==> config.mk <==
export PLATFORM = asap7
export DESIGN_NAME = dmem_ctrl
export DESIGN_NICKNAME = d
export VERILOG_FILES = /design/src/rtl/dmem_pkg.sv /design/src/rtl/dmem_ctrl_load_align.sv /design/src/rtl/dmem_ctrl.sv
export SDC_FILE = /design/constraint.sdc
export NUM_CORES = 1
export LEC_CHECK = 0
export BUFFER_PORTS_ARGS = -buffer_cell BUFx3_ASAP7_75t_R
export CORE_ASPECT_RATIO = 1.5
export CORE_MARGIN = 1
export CORE_UTILIZATION = 25
export CORNER = BC
export CTS_CLUSTER_SIZE = 14
export DETAILED_ROUTE_END_ITERATION = 6
export GPL_TIMING_DRIVEN = 1
export SLEW_MARGIN = 20
export SYNTH_ARGS = -nofsm -noshare
export SYNTH_HDL_FRONTEND = slang
export SYNTH_HIERARCHICAL = 1
export SYNTH_MINIMUM_KEEP_SIZE = 0
export SYNTH_SLANG_ARGS = --single-unit
==> constraint.sdc <==
# times in ps, capacitances in fF
create_clock -name clk -period 360 [get_ports clk]
set_clock_uncertainty 15 [all_clocks]
set_input_delay 18 -clock clk [delete_from_list [all_inputs] [get_ports clk]]
set_output_delay 18 -clock clk [all_outputs]
set_load 3 [all_outputs]
==> src/rtl/dmem_pkg.sv <==
// Shared constants, FSM encoding and store-path helpers for the data-memory
// access controller.
package dmem_pkg;

  localparam logic [2:0] MODE_B = 3'b001;
  localparam logic [2:0] MODE_H = 3'b010;
  localparam logic [2:0] MODE_W = 3'b100;

  typedef enum logic [1:0] {
    ST_IDLE   = 2'd0,
    ST_ACCESS = 2'd1,
    ST_WAIT   = 2'd2,
    ST_RESP   = 2'd3
  } state_e;

  // Byte-write mask for a store of the given size at byte offset off.
  function automatic logic [3:0] store_mask(input logic [2:0] mode, input logic [1:0] off);
    case (mode)
      MODE_B:  store_mask = 4'b0001 << off;
      MODE_H:  store_mask = off[1] ? 4'b1100 : 4'b0011;
      default: store_mask = 4'b1111;
    endcase
  endfunction

  // Right-justified store data copied into every lane it could land in.
  function automatic logic [31:0] lane_rep(input logic [2:0] mode, input logic [31:0] data);
    case (mode)
      MODE_B:  lane_rep = {4{data[7:0]}};
      MODE_H:  lane_rep = {2{data[15:0]}};
      default: lane_rep = data;
    endcase
  endfunction

  // Illegal size encoding or an address not aligned to the access size.
  function automatic logic req_bad(input logic [2:0] mode, input logic [1:0] off);
    case (mode)
      MODE_B:  req_bad = 1'b0;
      MODE_H:  req_bad = off[0];
      MODE_W:  req_bad = (off != 2'b00);
      default: req_bad = 1'b1;
    endcase
  endfunction

endpackage

==> src/rtl/dmem_ctrl_load_align.sv <==
// Load-path lane extraction and sign/zero extension of an SRAM read word.
module load_align
  import dmem_pkg::*;
(
  input  logic [31:0] rdata,
  input  logic [2:0]  mode,
  input  logic        us,
  input  logic [1:0]  off,
  output logic [31:0] result
);

  logic [7:0]  byte_f;
  logic [15:0] half_f;

  always_comb begin
    byte_f = rdata[{off, 3'b000} +: 8];
    half_f = off[1] ? rdata[31:16] : rdata[15:0];
    // NOTE: every path assigns result (default arm included), so no latch is inferred.
    case (mode)
      MODE_B:  result = {{24{~us & byte_f[7]}}, byte_f};
      MODE_H:  result = {{16{~us & half_f[15]}}, half_f};
      default: result = rdata;
    endcase
  end

endmodule

==> src/rtl/dmem_ctrl.sv <==
// Single-outstanding load/store controller between the MEM stage and a
// single-port synchronous data SRAM.
module dmem_ctrl
  import dmem_pkg::*;
#(
  parameter int ADDR_W = 32
) (
  input  logic              clk,
  input  logic              resetn,
  input  logic              req_valid,
  output logic              req_ready,
  input  logic              req_we,
  input  logic [2:0]        req_mode,
  input  logic              req_us,
  input  logic [ADDR_W-1:0] req_addr,
  input  logic [31:0]       req_wdata,
  output logic              resp_valid,
  input  logic              resp_ready,
  output logic [31:0]       resp_rdata,
  output logic              resp_err,
  output logic              data_sram_en,
  output logic [3:0]        data_sram_we,
  output logic [ADDR_W-1:0] data_sram_addr,
  output logic [31:0]       data_sram_wdata,
  input  logic [31:0]       data_sram_rdata
);

  state_e      state, state_nxt;
  logic        accept, bad;
  logic        r_we, r_us;
  logic [2:0]  r_mode;
  logic [1:0]  r_off;
  logic [31:0] load_val;

  assign bad    = req_bad(req_mode, req_addr[1:0]);
  assign accept = req_ready & req_valid;

  always_ff @(posedge clk or negedge resetn) begin
    if (!resetn) state <= ST_IDLE;
    else         state <= state_nxt;
  end

  always_comb begin
    state_nxt = state;
    case (state)
      ST_IDLE:   if (req_valid) state_nxt = bad ? ST_RESP : ST_ACCESS;
      ST_ACCESS: state_nxt = r_we ? ST_RESP : ST_WAIT;
      ST_WAIT:   state_nxt = ST_RESP;
      ST_RESP:   if (resp_ready) state_nxt = ST_IDLE;
      default:   state_nxt = ST_IDLE;
    endcase
  end

  always_comb begin
    req_ready  = (state == ST_IDLE);
    resp_valid = (state == ST_RESP);
  end

  load_align u_load_align (
    .rdata  (data_sram_rdata),
    .mode   (r_mode),
    .us     (r_us),
    .off    (r_off),
    .result (load_val)
  );

  always_ff @(posedge clk or negedge resetn) begin
    if (!resetn) begin
      r_we            <= 1'b0;
      r_us            <= 1'b0;
      r_mode          <= MODE_W;
      r_off           <= 2'b00;
      resp_rdata      <= '0;
      resp_err        <= 1'b0;
      data_sram_en    <= 1'b0;
      data_sram_we    <= '0;
      data_sram_addr  <= '0;
      data_sram_wdata <= '0;
    end else begin
      // NOTE: non-blocking so every register samples pre-edge values; the SRAM
      // port defaults to zero each cycle and is only loaded on an accept edge,
      // which keeps it live for exactly the ACCESS cycle.
      data_sram_en    <= 1'b0;
      data_sram_we    <= '0;
      data_sram_addr  <= '0;
      data_sram_wdata <= '0;
      if (accept) begin
        r_we       <= req_we;
        r_us       <= req_us;
        r_mode     <= req_mode;
        r_off      <= req_addr[1:0];
        resp_rdata <= '0;
        resp_err   <= bad;
        if (!bad) begin
          data_sram_en    <= 1'b1;
          data_sram_we    <= req_we ? store_mask(req_mode, req_addr[1:0]) : 4'b0000;
          data_sram_addr  <= {req_addr[ADDR_W-1:2], 2'b00};
          data_sram_wdata <= req_we ? lane_rep(req_mode, req_wdata) : 32'h0;
        end
      end
      if (state == ST_WAIT) resp_rdata <= load_val;
    end
  end

endmodule
==> key figures, run 1 <==
Logic synthesis
  • Simple-gate area share of the yosys netlist: 18.7%
  • Adder-Cell Fraction of Synth Area: 0%
  • Yosys reg bits: 109
  • Mapped Area: 84.6 um^2
  • Combinational family with the most area after synthesis: compound AO/OA/AOI/OAI gates
  • Yosys synthesis warning count: 33
  • XOR/XNOR share of the synthesized area: 0.810%
  • Number of distinct library cell variants in the gate-level netlist after synthesis: 35
  • Post-synthesis area per instance: 0.141 um^2
  • Fraction of the yosys area taken by sequential cells: 48.8%
  • Fraction of the mapped netlist area in compound gates: 20.1%
  • Post-Syn Instances: 600

Clocking
  • H-tree depth: 3
  • Post CTS Setup Buffer Count: 0
  • Post-cts gate resize count: 0
  • Clock network latency to the later pin of the worst-skew pair: 44 ps
  • Clock Sinks: 109
  • Clock slew seen by the registers of the worst setup and hold paths: 15 ps
  • Number of buffers between clock root and the deepest sink: 2
  • TritonCTS clock tree: built
  • Library cell used as clock root buffer: BUFx8_ASAP7_75t_R
  • Number of buffers created by CTS: 9

Final layout
  • Filler Cells Inserted: 1,669
  • Inserted Diodes: 0
  • Layout net count: 1,224
  • Layout Cells excl Fill: 1,290
  • Share of post-route cells with drive strength above 1: 53.0%
  • Design Area, Final: 128 um^2
  • Post-synthesis to final-layout area growth: 51.4%
  • Core Util, Final: 38.2%

Drt
  • DRC errors left: 0
  • Wire length after detailed routing: 2670 um
  • Routed WL per cell: 2.07 um
  • Sum of M3 wire segment lengths after detailed routing: 1440 um
  • ANT nets after route: 0
  • Iteration count of the initial detailed-routing pass: 4
  • First DRT Iteration DRCs: 161
  • M2 Wirelength: 860 um
  • Via Count: 7,797
  • Routed wl M4: 236 um
  • Avg Vias per Cell: 6.04

Timing
  • Final count of hold timing violations: 0
  • Headroom to the max-slew limit: 41.8%
  • Slew at the pin closest to its max-slew limit: 186 ps
  • Final worst path period share: 72.0%
  • Time the final worst path needs with I/O delays and setup: 259 ps
  • Final max-slew violation count: 0
  • Final setup violation count: 0
  • Final TNS setup: 0 ps
  • Unrepaired setup endpoints after global routing: no
  • Max Freq: 3.86 GHz

Floorplan
  • Starting density of the core: 25.2%
  • Site row count: 83
  • # IOs: 209
  • Core Footprint: 335 um^2
  • Die Ht: 24.5 um
  • Full die area: 417 um^2
  • Die X: 17.0 um

Global routing
  • Pin count of the biggest net entering global routing: 44
  • All-layer global routing usage: 7.75%
  • First-pass GRT wire length: 4010 um
  • Vias in the first global route: 7,412
  • Grt total ovfl: 0

Critical path
  • Setup CP Type: reg2reg
  • Type of element launching the critical path: flop
  • CP Max Fanout: 16
  • Endpoint type of the worst setup path: flop
  • Critical path required time: 375 ps
  • Data arrival time of the critical path: 274 ps

Outcome
  • Run status: finished clean

Job
  • Count of maximum capacitance violations: 0

Placed design
  • GPL Wtd Cong: 0.550
  • DP HPWL: 1890 um
  • Inst Count DP: 1,041
  • Placed Area: 108 um^2
  • Port buffer count: 206

Power and ir drop
  • Total power: 1840 uW
  • Cell Pwr Density: 14,300 mW/mm^2
  • VDD IR max: 5.29 mV
  • Leakage power figure: 0.0658 uW

Worst hold path
  • HP Class: in2reg
cell usage in the layout (no fill, tap or decap), drive strengths merged, types with 7 or more instances in the layout:
master / n
AO221: 26
AND4: 19
AO21: 40
BUF: 459
OR3: 14
INV: 122
NAND2: 14
AND3: 33
OA21: 14
OR2: 8
AO32: 33
AND2: 80
OA211: 9
OAI22: 7
DFFASRHQN: 109
TIEHI: 109
cells by family after synthesis:
logic type / count (synthesis)
AOI/OAI and AO/OA: 143
xor gates and xnor gates: 4
buffers and inverters: 166
DFF: 109
other: 2
and+or+nand+nor: 176
where the power goes:
part / leakage, uW / switching (uW) / total (uW) / internal (uW)
registers: 0.0114 / 30.5 / 487 / 457
logic: 0.0521 / 499 / 1010 / 512
clock network: 0.00227 / 157 / 339 / 182
cell usage after synthesis (all sizes together):
master | number | area, um^2
OA211 | 9 | 1.05
OR4 | 1 | 0.102
OA21 | 14 | 1.43
AO221 | 26 | 3.94
OAI22 | 7 | 1.02
AO21 | 40 | 3.50
AOI21 | 1 | 0.117
TIELO | 1 | 0.0437
XNOR2 | 2 | 0.335
TIEHI | 1 | 0.0437
AND5 | 1 | 0.117
AO32 | 33 | 3.85
XOR2 | 2 | 0.350
BUF | 46 | 4.36
OAI21 | 5 | 0.583
NAND2 | 14 | 1.22
AO211 | 2 | 0.467
OR2 | 8 | 0.700
AND4 | 19 | 1.95
NOR2 | 6 | 0.525
INV | 120 | 5.29
AO222 | 6 | 1.05
OR3 | 14 | 1.22
DFFASRHQN | 109 | 41.3
AND2 | 80 | 7.00
AND3 | 33 | 3.00
final cells by class:
type / count / area (um^2) / share of cell area, %
Inverter: 120 / 5.29 / 4.13
Clock buffer: 14 / 2.46 / 1.92
Clock inverter: 2 / 0.146 / 0.114
Timing Repair Buffer: 445 / 35.6 / 27.8
Tie cell: 111 / 4.86 / 3.79
Sequential cell: 109 / 41.3 / 32.3
Multi-Input combinational cell: 323 / 33.5 / 26.2
Tap cell: 166 / 4.84 / 3.78
layer usage:
| metal | share of wire, % | track usage, % |
|---|---|---|
| M7 | 0 | 0 |
| M6 | 0 | 0 |
| M5 | 4.9 | 2.98 |
| M4 | 8.8 | 3.19 |
| M3 | 54 | 17.1 |
| M2 | 32 | 14.4 |
critical path, cell delays in order (launching register included):
cell                     delay [ps]
DFFASRHQNx1_ASAP7_75t_R          40
INVx1_ASAP7_75t_R                33
INVx2_ASAP7_75t_R                33
AO211x2_ASAP7_75t_R              28
AND4x1_ASAP7_75t_R               38
AO221x1_ASAP7_75t_R              22
BUFx2_ASAP7_75t_R                13
AO32x1_ASAP7_75t_R               17
registers in the layout, summed over array words and instances (netlist names), 2 cells and up:
signal,count
resp_rdata,32
state,2
data_sram_we,4
data_sram_addr,30
r_off,2
data_sram_wdata,32
r_mode,3
what timing repair did:
action,in CTS,in global routing
endpoints found under the hold margin,159,19
hold buffers,213,20
endpoints found under the setup margin,0,0
final timing paths:
path | start | endpoint | slack, ps | depth (start not counted)
worst max-delay path | r_off[1] | resp_rdata[8] | 101 | 7
worst min-delay path | req_mode[1] | data_sram_wdata[31] | 2 | 3
worst max register to register | r_off[1] | resp_rdata[8] | 101 | 7
worst min register to register | resp_err | resp_err | 25 | 1
max in group asynchronous | resetn | data_sram_addr[30] | 241 | 5
min in group asynchronous | resetn | data_sram_wdata[11] | 11 | 4
stage by stage:
stage          hold WS (ps)  setup WS [ps]
2_1_floorplan         -22.8            156
3_3_place_gp           16.4           89.9
3_5_place_dp           16.2           87.8
4_1_cts               -9.84            106
5_1_grt               0.112           95.5
6_report               2.14            101
(Power assumes the default switching activity.)
==> run 2, diff against run 1 <==
--- a/config.mk
+++ b/config.mk
@@ -5,6 +5,7 @@
 export SDC_FILE = /design/constraint.sdc
 export NUM_CORES = 1
 export LEC_CHECK = 0
+export ABC_AREA = 1
 export BUFFER_PORTS_ARGS = -buffer_cell BUFx3_ASAP7_75t_R
 export CORE_ASPECT_RATIO = 1.5
 export CORE_MARGIN = 1
==> constraint.sdc (replaced) <==
# times in ps, capacitances in fF
create_clock -name clk -period 231 [get_ports clk]
set_clock_uncertainty 15 [all_clocks]
set_input_delay 11.55 -clock clk [delete_from_list [all_inputs] [get_ports clk]]
set_output_delay 11.55 -clock clk [all_outputs]
set_load 3 [all_outputs]
==> key figures, run 2 <==
Drt
  • First DRT Iteration DRCs: 126 (-22%)
  • DRC errors left: 0 (unchanged)
  • Avg Vias per Cell: 5.43 (-10%)
  • Sum of M3 wire segment lengths after detailed routing: 1370 um (-5.1%)
  • Wire length after detailed routing: 2590 um (-3.1%)
  • Routed WL per cell: 1.72 um (-17%)
  • M2 Wirelength: 889 um (+3.4%)
  • Via Count: 8,161 (+4.7%)
  • ANT nets after route: 0 (unchanged)
  • Routed wl M4: 225 um (-4.7%)
  • Iteration count of the initial detailed-routing pass: 3 (-1)

Logic synthesis
  • Most instantiated library cell after synthesis: INVx1_ASAP7_75t_R
  • Post-Syn Instances: 687 (+14%)
  • Post-synthesis area per instance: 0.133 um^2 (-5.4%)
  • Yosys top cell area share: 45.1% (-3.8 points)
  • Dominant cell type by area after synthesis: DFFASRHQNx1_ASAP7_75t_R
  • Yosys synthesis warning count: 33 (unchanged)
  • Cell types with the largest area share after synthesis: DFFASRHQNx1_ASAP7_75t_R, OAI21x1_ASAP7_75t_R, INVx1_ASAP7_75t_R
  • Fraction of the yosys area taken by sequential cells: 45.1% (-3.8 points)
  • Mapped Area: 91.6 um^2 (+8.3%)
  • Yosys reg bits: 109 (unchanged)
  • Prevailing post-synth register cell: DFFASRHQNx1_ASAP7_75t_R
  • Share of synthesized registers carrying an async set or reset: 100% (unchanged)
  • Number of distinct library cell variants in the gate-level netlist after synthesis: 27 (-23%)
  • Most common library cells after synthesis: INVx1_ASAP7_75t_R, DFFASRHQNx1_ASAP7_75t_R, OAI21x1_ASAP7_75t_R, NOR2x1_ASAP7_75t_R, NAND2x1_ASAP7_75t_R

Timing
  • Headroom to the max-slew limit: 69.7% (+28 points)
  • Final count of hold timing violations: 0 (unchanged)
  • Final worst path period share: 95.3% (+23 points)
  • Max Freq: 4.54 GHz (+18%)
  • Final max-slew violation count: 0 (unchanged)
  • Final TNS setup: 0 ps (unchanged)
  • Unrepaired setup endpoints after global routing: no
  • Time the final worst path needs with I/O delays and setup: 220 ps (-39.0 ps)
  • Final setup violation count: 0 (unchanged)
  • Worst path setup slack after routing: 10.9 ps (-90.0 ps)
  • Slew at the pin closest to its max-slew limit: 96.9 ps (-89.4 ps)

Global routing
  • First-pass GRT wire length: 3890 um (-3.0%)
  • Vias in the first global route: 7,610 (+2.7%)
  • All-layer global routing usage: 6.96% (-0.79 points)
  • Grt total ovfl: 0 (unchanged)
  • Pin count of the biggest net entering global routing: 39 (-11%)

Final layout
  • Share of post-route cells with drive strength above 1: 48.0% (-5.1 points)
  • Multi-input combinational cell area: 38.1 um^2 (+14%)
  • Highest-count cells in the layout ignoring fill and taps: BUFx2_ASAP7_75t_R, BUFx3_ASAP7_75t_R, INVx1_ASAP7_75t_R
  • Largest registers: data_sram_wdata: 32 flops, resp_rdata: 32 flops, data_sram_addr: 30 flops
  • Layout net count: 1,433 (+17%)
  • Core Util, Final: 39.9% (+1.7 points)
  • Post-synthesis to final-layout area growth: 57.9%
  • Layout Cells excl Fill: 1,504 (+17%)
  • Filler Cells Inserted: 1,831 (+9.7%)
  • Area taken by flip-flops and latches: 41.3 um^2 (unchanged)
  • Design Area, Final: 145 um^2 (+13%)
  • Most common cell after layout, fill and taps aside: BUFx2_ASAP7_75t_R
  • Inserted Diodes: 0 (unchanged)

Clocking
  • TritonCTS clock tree: built
  • Number of buffers between clock root and the deepest sink: 2 (unchanged)
  • Clock slew seen by the registers of the worst setup and hold paths: 16 ps (about the same)
  • Number of buffers created by CTS: 9 (unchanged)
  • H-tree depth: 3 (unchanged)
  • Library cell used as clock root buffer: BUFx8_ASAP7_75t_R
  • Clock Sinks: 109 (unchanged)
  • Clock network latency to the later pin of the worst-skew pair: 44 ps (about the same)

Critical path
  • Type of element launching the critical path: flop
  • Setup CP Type: reg2reg
  • Slack of the worst reg-to-reg path: 11 ps (-90 ps)
  • Count of buffer and inverter cells on the critical path: 4 (+1)
  • Longest individual stage delay on the worst path: 48 ps (+8 ps)
  • Data arrival time of the critical path: 237 ps (-37 ps)
  • Slowest stage cell, crit path: DFFASRHQNx1_ASAP7_75t_R
  • Endpoint of the worst register-to-register path: resp_rdata[1]
  • Launch point of the worst path: r_mode[1]
  • Critical path required time: 247 ps (-127 ps)
  • CP Max Fanout: 14 (-2)
  • Delay-heaviest family, CP: buffers and inverters
  • Cell-by-cell trace of the critical path: INVx2 > INVx1 > NAND3x1 > AND2x4 > BUFx6f > OAI21x1 > BUFx2 > NAND2x1 > AO32x1
  • Start of the worst register-to-register path: r_mode[1]
  • Endpoint type of the worst setup path: flop
  • R2r worst-path depth: 9 (+2)

Worst hold path
  • Sink of the worst hold path: data_sram_wdata[17]
  • Worst hold path stage count: 6 (+3)
  • Worst min-delay path startpoint: req_wdata[17]
  • HP Class: in2reg

Power and ir drop
  • Leakage power figure: 0.0721 uW (+9.6%)
  • VDD IR max: 10.1 mV (+92%)
  • Cell Pwr Density: 20,900 mW/mm^2 (+45%)

Placed design
  • Pre-CTS setup slack: 18.3 ps (-69.5 ps)
  • Inst Count DP: 1,154 (+11%)
  • GPL Wtd Cong: 0.553 (+0.42%)
  • DP HPWL: 1850 um (-2.4%)
  • Placed Area: 118 um^2 (+8.8%)
  • Port buffer count: 206 (unchanged)

Floorplan
  • Site row count: 86 (+3.6%)
  • Die X: 17.6 um (+3.6%)
  • Full die area: 449 um^2 (+7.5%)
  • Die Ht: 25.4 um (+3.7%)
  • Core Footprint: 362 um^2 (+8.1%)
  • Starting density of the core: 25.3% (+0.052 points)
  • # IOs: 209 (unchanged)

Outcome
  • Run status: finished clean

Job
  • Count of maximum capacitance violations: 0 (unchanged)
## run 2: cell types whose count changed in the layout (fill, tap and decap cells not counted), sizes merged, moves of 16 or more
cell | previous run | this run
AND3 | 33 | 17
AO21 | 40 | 9
AOI21 | 1 | 20
AO221 | 26 | 0
NOR2 | 6 | 101
AND2 | 80 | 9
AND4 | 19 | 0
INV | 122 | 182
BUF | 459 | 578
OAI21 | 5 | 79
NAND2 | 14 | 61
## run 2: worst max path at each step
stage | cells past startpoint | endpoint
global placement | 8 | resp_rdata[13]
finish | 9 | resp_rdata[1]
detailed placement | 8 | resp_rdata[19]
global route | 9 | resp_rdata[1]
CTS | 9 | resp_rdata[4]
floorplan | 10 | resp_rdata[16]
## run 2: final cells by class
type,count,share of cell area (%)
repair buffers,565,31.2
flip-flops and latches,109,28.6
clock inverters,2,0.141
inverters,180,5.54
tie cells,111,3.36
well taps,172,3.47
multi-input cells,352,26.3
clock buffers,13,1.40
## run 2: cells by family after synthesis
family	Yosys count	share of synthesized area, %
buffers and inverters	224	13.2
AND/OR/NAND/NOR	198	22.1
AO/OA/AOI/OAI	154	19.5
flip-flops	109	45.1
other	2	0.0955
## run 2: timing repair
action | CTS | global route
hold endpoints to repair | 217 | 49
setup buffers | 0 | 1
setup endpoints to repair | 0 | 7
gates resized for setup | 0 | 1
hold buffers | 235 | 99
## run 2: per-layer routing
layer	vias to the layer above	part of all wire, %	GRT usage [%]
M7	-	0	0
M6	0	0	0
M5	0	4.0	2.15
M4	100	8.7	3.07
M3	407	53	14.9
M2	4396	34	13.7
M1	3258	-	-
## run 2: power breakdown
group / leakage [uW] / switching (uW) / total, uW / internal (uW)
clock: 0.00189 / 253 / 482 / 229
sequential: 0.0114 / 54.2 / 759 / 705
combinational: 0.0588 / 1040 / 1780 / 737
total: 0.0721 / 1350 / 3020 / 1670
## run 2: worst reg2reg max path, stage by stage, from the launching register on
cell and delay [ps]:
DFFASRHQNx1_ASAP7_75t_R 48, INVx2_ASAP7_75t_R 13, INVx1_ASAP7_75t_R 13, NAND3x1_ASAP7_75t_R 19, AND2x4_ASAP7_75t_R 25, BUFx6f_ASAP7_75t_R 24, OAI21x1_ASAP7_75t_R 11, BUFx2_ASAP7_75t_R 14
NAND2x1_ASAP7_75t_R 8, AO32x1_ASAP7_75t_R 18
## run 2: per-stage QoR
step	total power [uW]	hold slack [ps]
after floorplan	2010	-29.2
after global placement	2370	-0.594
after detailed placement	2380	-0.761
after CTS	2990	-22.0
after global routing	3140	0.356
final	3020	2.71
==> run 3, diff against run 2 <==
--- a/config.mk
+++ b/config.mk
@@ -7,9 +7,8 @@
 export LEC_CHECK = 0
 export ABC_AREA = 1
 export BUFFER_PORTS_ARGS = -buffer_cell BUFx3_ASAP7_75t_R
-export CORE_ASPECT_RATIO = 1.5
 export CORE_MARGIN = 1
-export CORE_UTILIZATION = 25
+export CORE_UTILIZATION = 28
 export CORNER = BC
 export CTS_CLUSTER_SIZE = 14
 export DETAILED_ROUTE_END_ITERATION = 6
==> key figures, run 3 (synthesis results as in run 2) <==
Timing
  • Worst path setup slack after routing: 6.86 ps (-4.05 ps)
  • Final count of hold timing violations: 0 (unchanged)
  • Final worst path period share: 97.0% (+1.8 points)
  • Unrepaired setup endpoints after global routing: no
  • Max Freq: 4.46 GHz (-1.8%)
  • Final setup violation count: 0 (unchanged)
  • Final TNS setup: 0 ps (unchanged)
  • Final max-slew violation count: 0 (unchanged)
  • Headroom to the max-slew limit: 54.0% (-16 points)
  • Slew at the pin closest to its max-slew limit: 147 ps (+50.1 ps)
  • Time the final worst path needs with I/O delays and setup: 224 ps (+4.05 ps)

Power and ir drop
  • Cell Pwr Density: 20,500 mW/mm^2 (-1.8%)
  • Leakage power figure: 0.0757 uW (+4.9%)
  • VDD IR max: 5.15 mV (-49%)

Final layout
  • Share of post-route cells with drive strength above 1: 51.3% (+3.4 points)
  • Inserted Diodes: 0 (unchanged)
  • Layout Cells excl Fill: 1,556 (+3.5%)
  • Highest-count cells in the layout ignoring fill and taps: BUFx2_ASAP7_75t_R, BUFx3_ASAP7_75t_R, INVx1_ASAP7_75t_R
  • Largest registers: data_sram_wdata: 32 flops, resp_rdata: 32 flops, data_sram_addr: 30 flops
  • Layout net count: 1,524 (+6.4%)
  • Post-synthesis to final-layout area growth: 63.5%
  • Most common cell after layout, fill and taps aside: BUFx2_ASAP7_75t_R

Critical path
  • Endpoint of the worst register-to-register path: resp_rdata[4]
  • Launch point of the worst path: r_mode[1]
  • Data arrival time of the critical path: 248 ps (+12 ps)
  • R2r worst-path depth: 9 (unchanged)
  • Endpoint type of the worst setup path: flop
  • Start of the worst register-to-register path: r_mode[1]
  • CP Max Fanout: 13 (-1)
  • Slack of the worst reg-to-reg path: 7 ps (-4 ps)
  • Type of element launching the critical path: flop
  • Critical path required time: 255 ps (+8 ps)
  • Setup CP Type: reg2reg
  • Worst setup path end: resp_rdata[4]

Clocking
  • Number of buffers created by CTS: 9 (unchanged)
  • Clock Sinks: 109 (unchanged)
  • Library cell used as clock root buffer: BUFx4_ASAP7_75t_R
  • TritonCTS clock tree: built
  • Number of buffers between clock root and the deepest sink: 2 (unchanged)
  • H-tree depth: 3 (unchanged)
  • Clock slew seen by the registers of the worst setup and hold paths: 25 ps (+9 ps)
  • Clock network latency to the later pin of the worst-skew pair: 53 ps (+10 ps)

Global routing
  • Grt total ovfl: 0 (unchanged)
  • Pin count of the biggest net entering global routing: 60 (+54%)
  • All-layer global routing usage: 7.38% (+0.42 points)
  • First-pass GRT wire length: 3800 um (-2.2%)
  • Vias in the first global route: 7,625 (+0.20%)

Placed design
  • DP HPWL: 1720 um (-6.8%)
  • Port buffer count: 206 (unchanged)
  • Pre-CTS setup slack: 17.2 ps (-1.11 ps)
  • GPL Wtd Cong: 0.552 (about the same)
  • Inst Count DP: 1,112 (-3.6%)

Outcome
  • Run status: finished clean

Floorplan
  • Full die area: 404 um^2 (-10%)
  • Die X: 20.1 um (+14%)
  • Starting density of the core: 28.5% (+3.2 points)
  • Die Ht: 20.1 um (-21%)
  • # IOs: 209 (unchanged)
  • Site row count: 66 (-23%)
  • Core Footprint: 321 um^2 (-11%)

Drt
  • Routed WL per cell: 1.68 um (-2.2%)
  • DRC errors left: 0 (unchanged)
  • Via Count: 8,716 (+6.8%)
  • Iteration count of the initial detailed-routing pass: 3 (unchanged)
  • Avg Vias per Cell: 5.60 (+3.2%)
  • Wire length after detailed routing: 2620 um (+1.2%)
  • First DRT Iteration DRCs: 148 (+17%)
  • ANT nets after route: 0 (unchanged)

Job
  • Count of maximum capacitance violations: 0 (unchanged)

Worst hold path
  • HP Class: in2reg
run 3: worst max-delay path: stages, from the launching register on:
cell and delay (ps):
DFFASRHQNx1_ASAP7_75t_R 51, INVx2_ASAP7_75t_R 13, INVx1_ASAP7_75t_R 13, NAND3x1_ASAP7_75t_R 19, AND2x6_ASAP7_75t_R 27, BUFx6f_ASAP7_75t_R 19
OAI21x1_ASAP7_75t_R 8, NAND2x1_ASAP7_75t_R 10, BUFx2_ASAP7_75t_R 13, AO32x1_ASAP7_75t_R 17
run 3: timing repair:
item	CTS	global route
endpoints found under the hold margin	218	94
setup buffers	0	1
hold buffers	228	199
resized for setup	0	3
endpoints found under the setup margin	0	5
run 3: how the worst min path moves through the flow:
stage | start | end | slack (ps) | cells after the start
global route | req_addr[21] | data_sram_addr[21] | -0.3 | 7
global placement | resetn | resp_rdata[2] | 4 | 1
detailed placement | resetn | resp_rdata[10] | 4 | 1
finish | req_addr[16] | data_sram_addr[16] | 2 | 7
CTS | req_wdata[11] | data_sram_wdata[11] | -33 | 4
floorplan | resetn | r_mode[2] | -29 | 0
run 3: power by group:
part	leakage (uW)	total, uW	internal [uW]	switching [uW]
combinational	0.0630	1920	850	1070
sequential	0.0114	756	702	54.6
clock	0.00123	391	119	272
total	0.0757	3070	1670	1400
run 3: per-layer routing:
| layer | up-vias | global-route usage [%] | wire length (um) |
|---|---|---|---|
| M1 | 3441 | - | - |
| M2 | 4644 | 16.4 | 938 |
| M3 | 537 | 14.6 | 1300 |
| M4 | 94 | 3.37 | 296 |
| M5 | 0 | 1.82 | 83 |
| M6 | 0 | 0 | 0 |
| M7 | - | 0 | 0 |
run 3: cell type report:
class / instances / area [um^2]
fill: 1588 / 172
inverter: 180 / 8.03
multi-input combinational: 352 / 38.2
sequential: 109 / 41.3
tap: 132 / 3.85
clock buffer: 9 / 0.919
timing repair buffer: 656 / 51.8
clock inverter: 7 / 0.860
tie: 111 / 4.86
run 3: metrics by stage:
step	total power (uW)	utilization, %	instance area, um^2	hold WS, ps
4_1_cts	2910	42.0	135	-33.4
2_1_floorplan	2010	-	96.4	-29.2
6_report	3070	46.6	150	1.90
3_3_place_gp	2390	36.3	117	3.74
3_5_place_dp	2400	36.3	117	3.73
5_1_grt	3190	46.6	150	-0.265
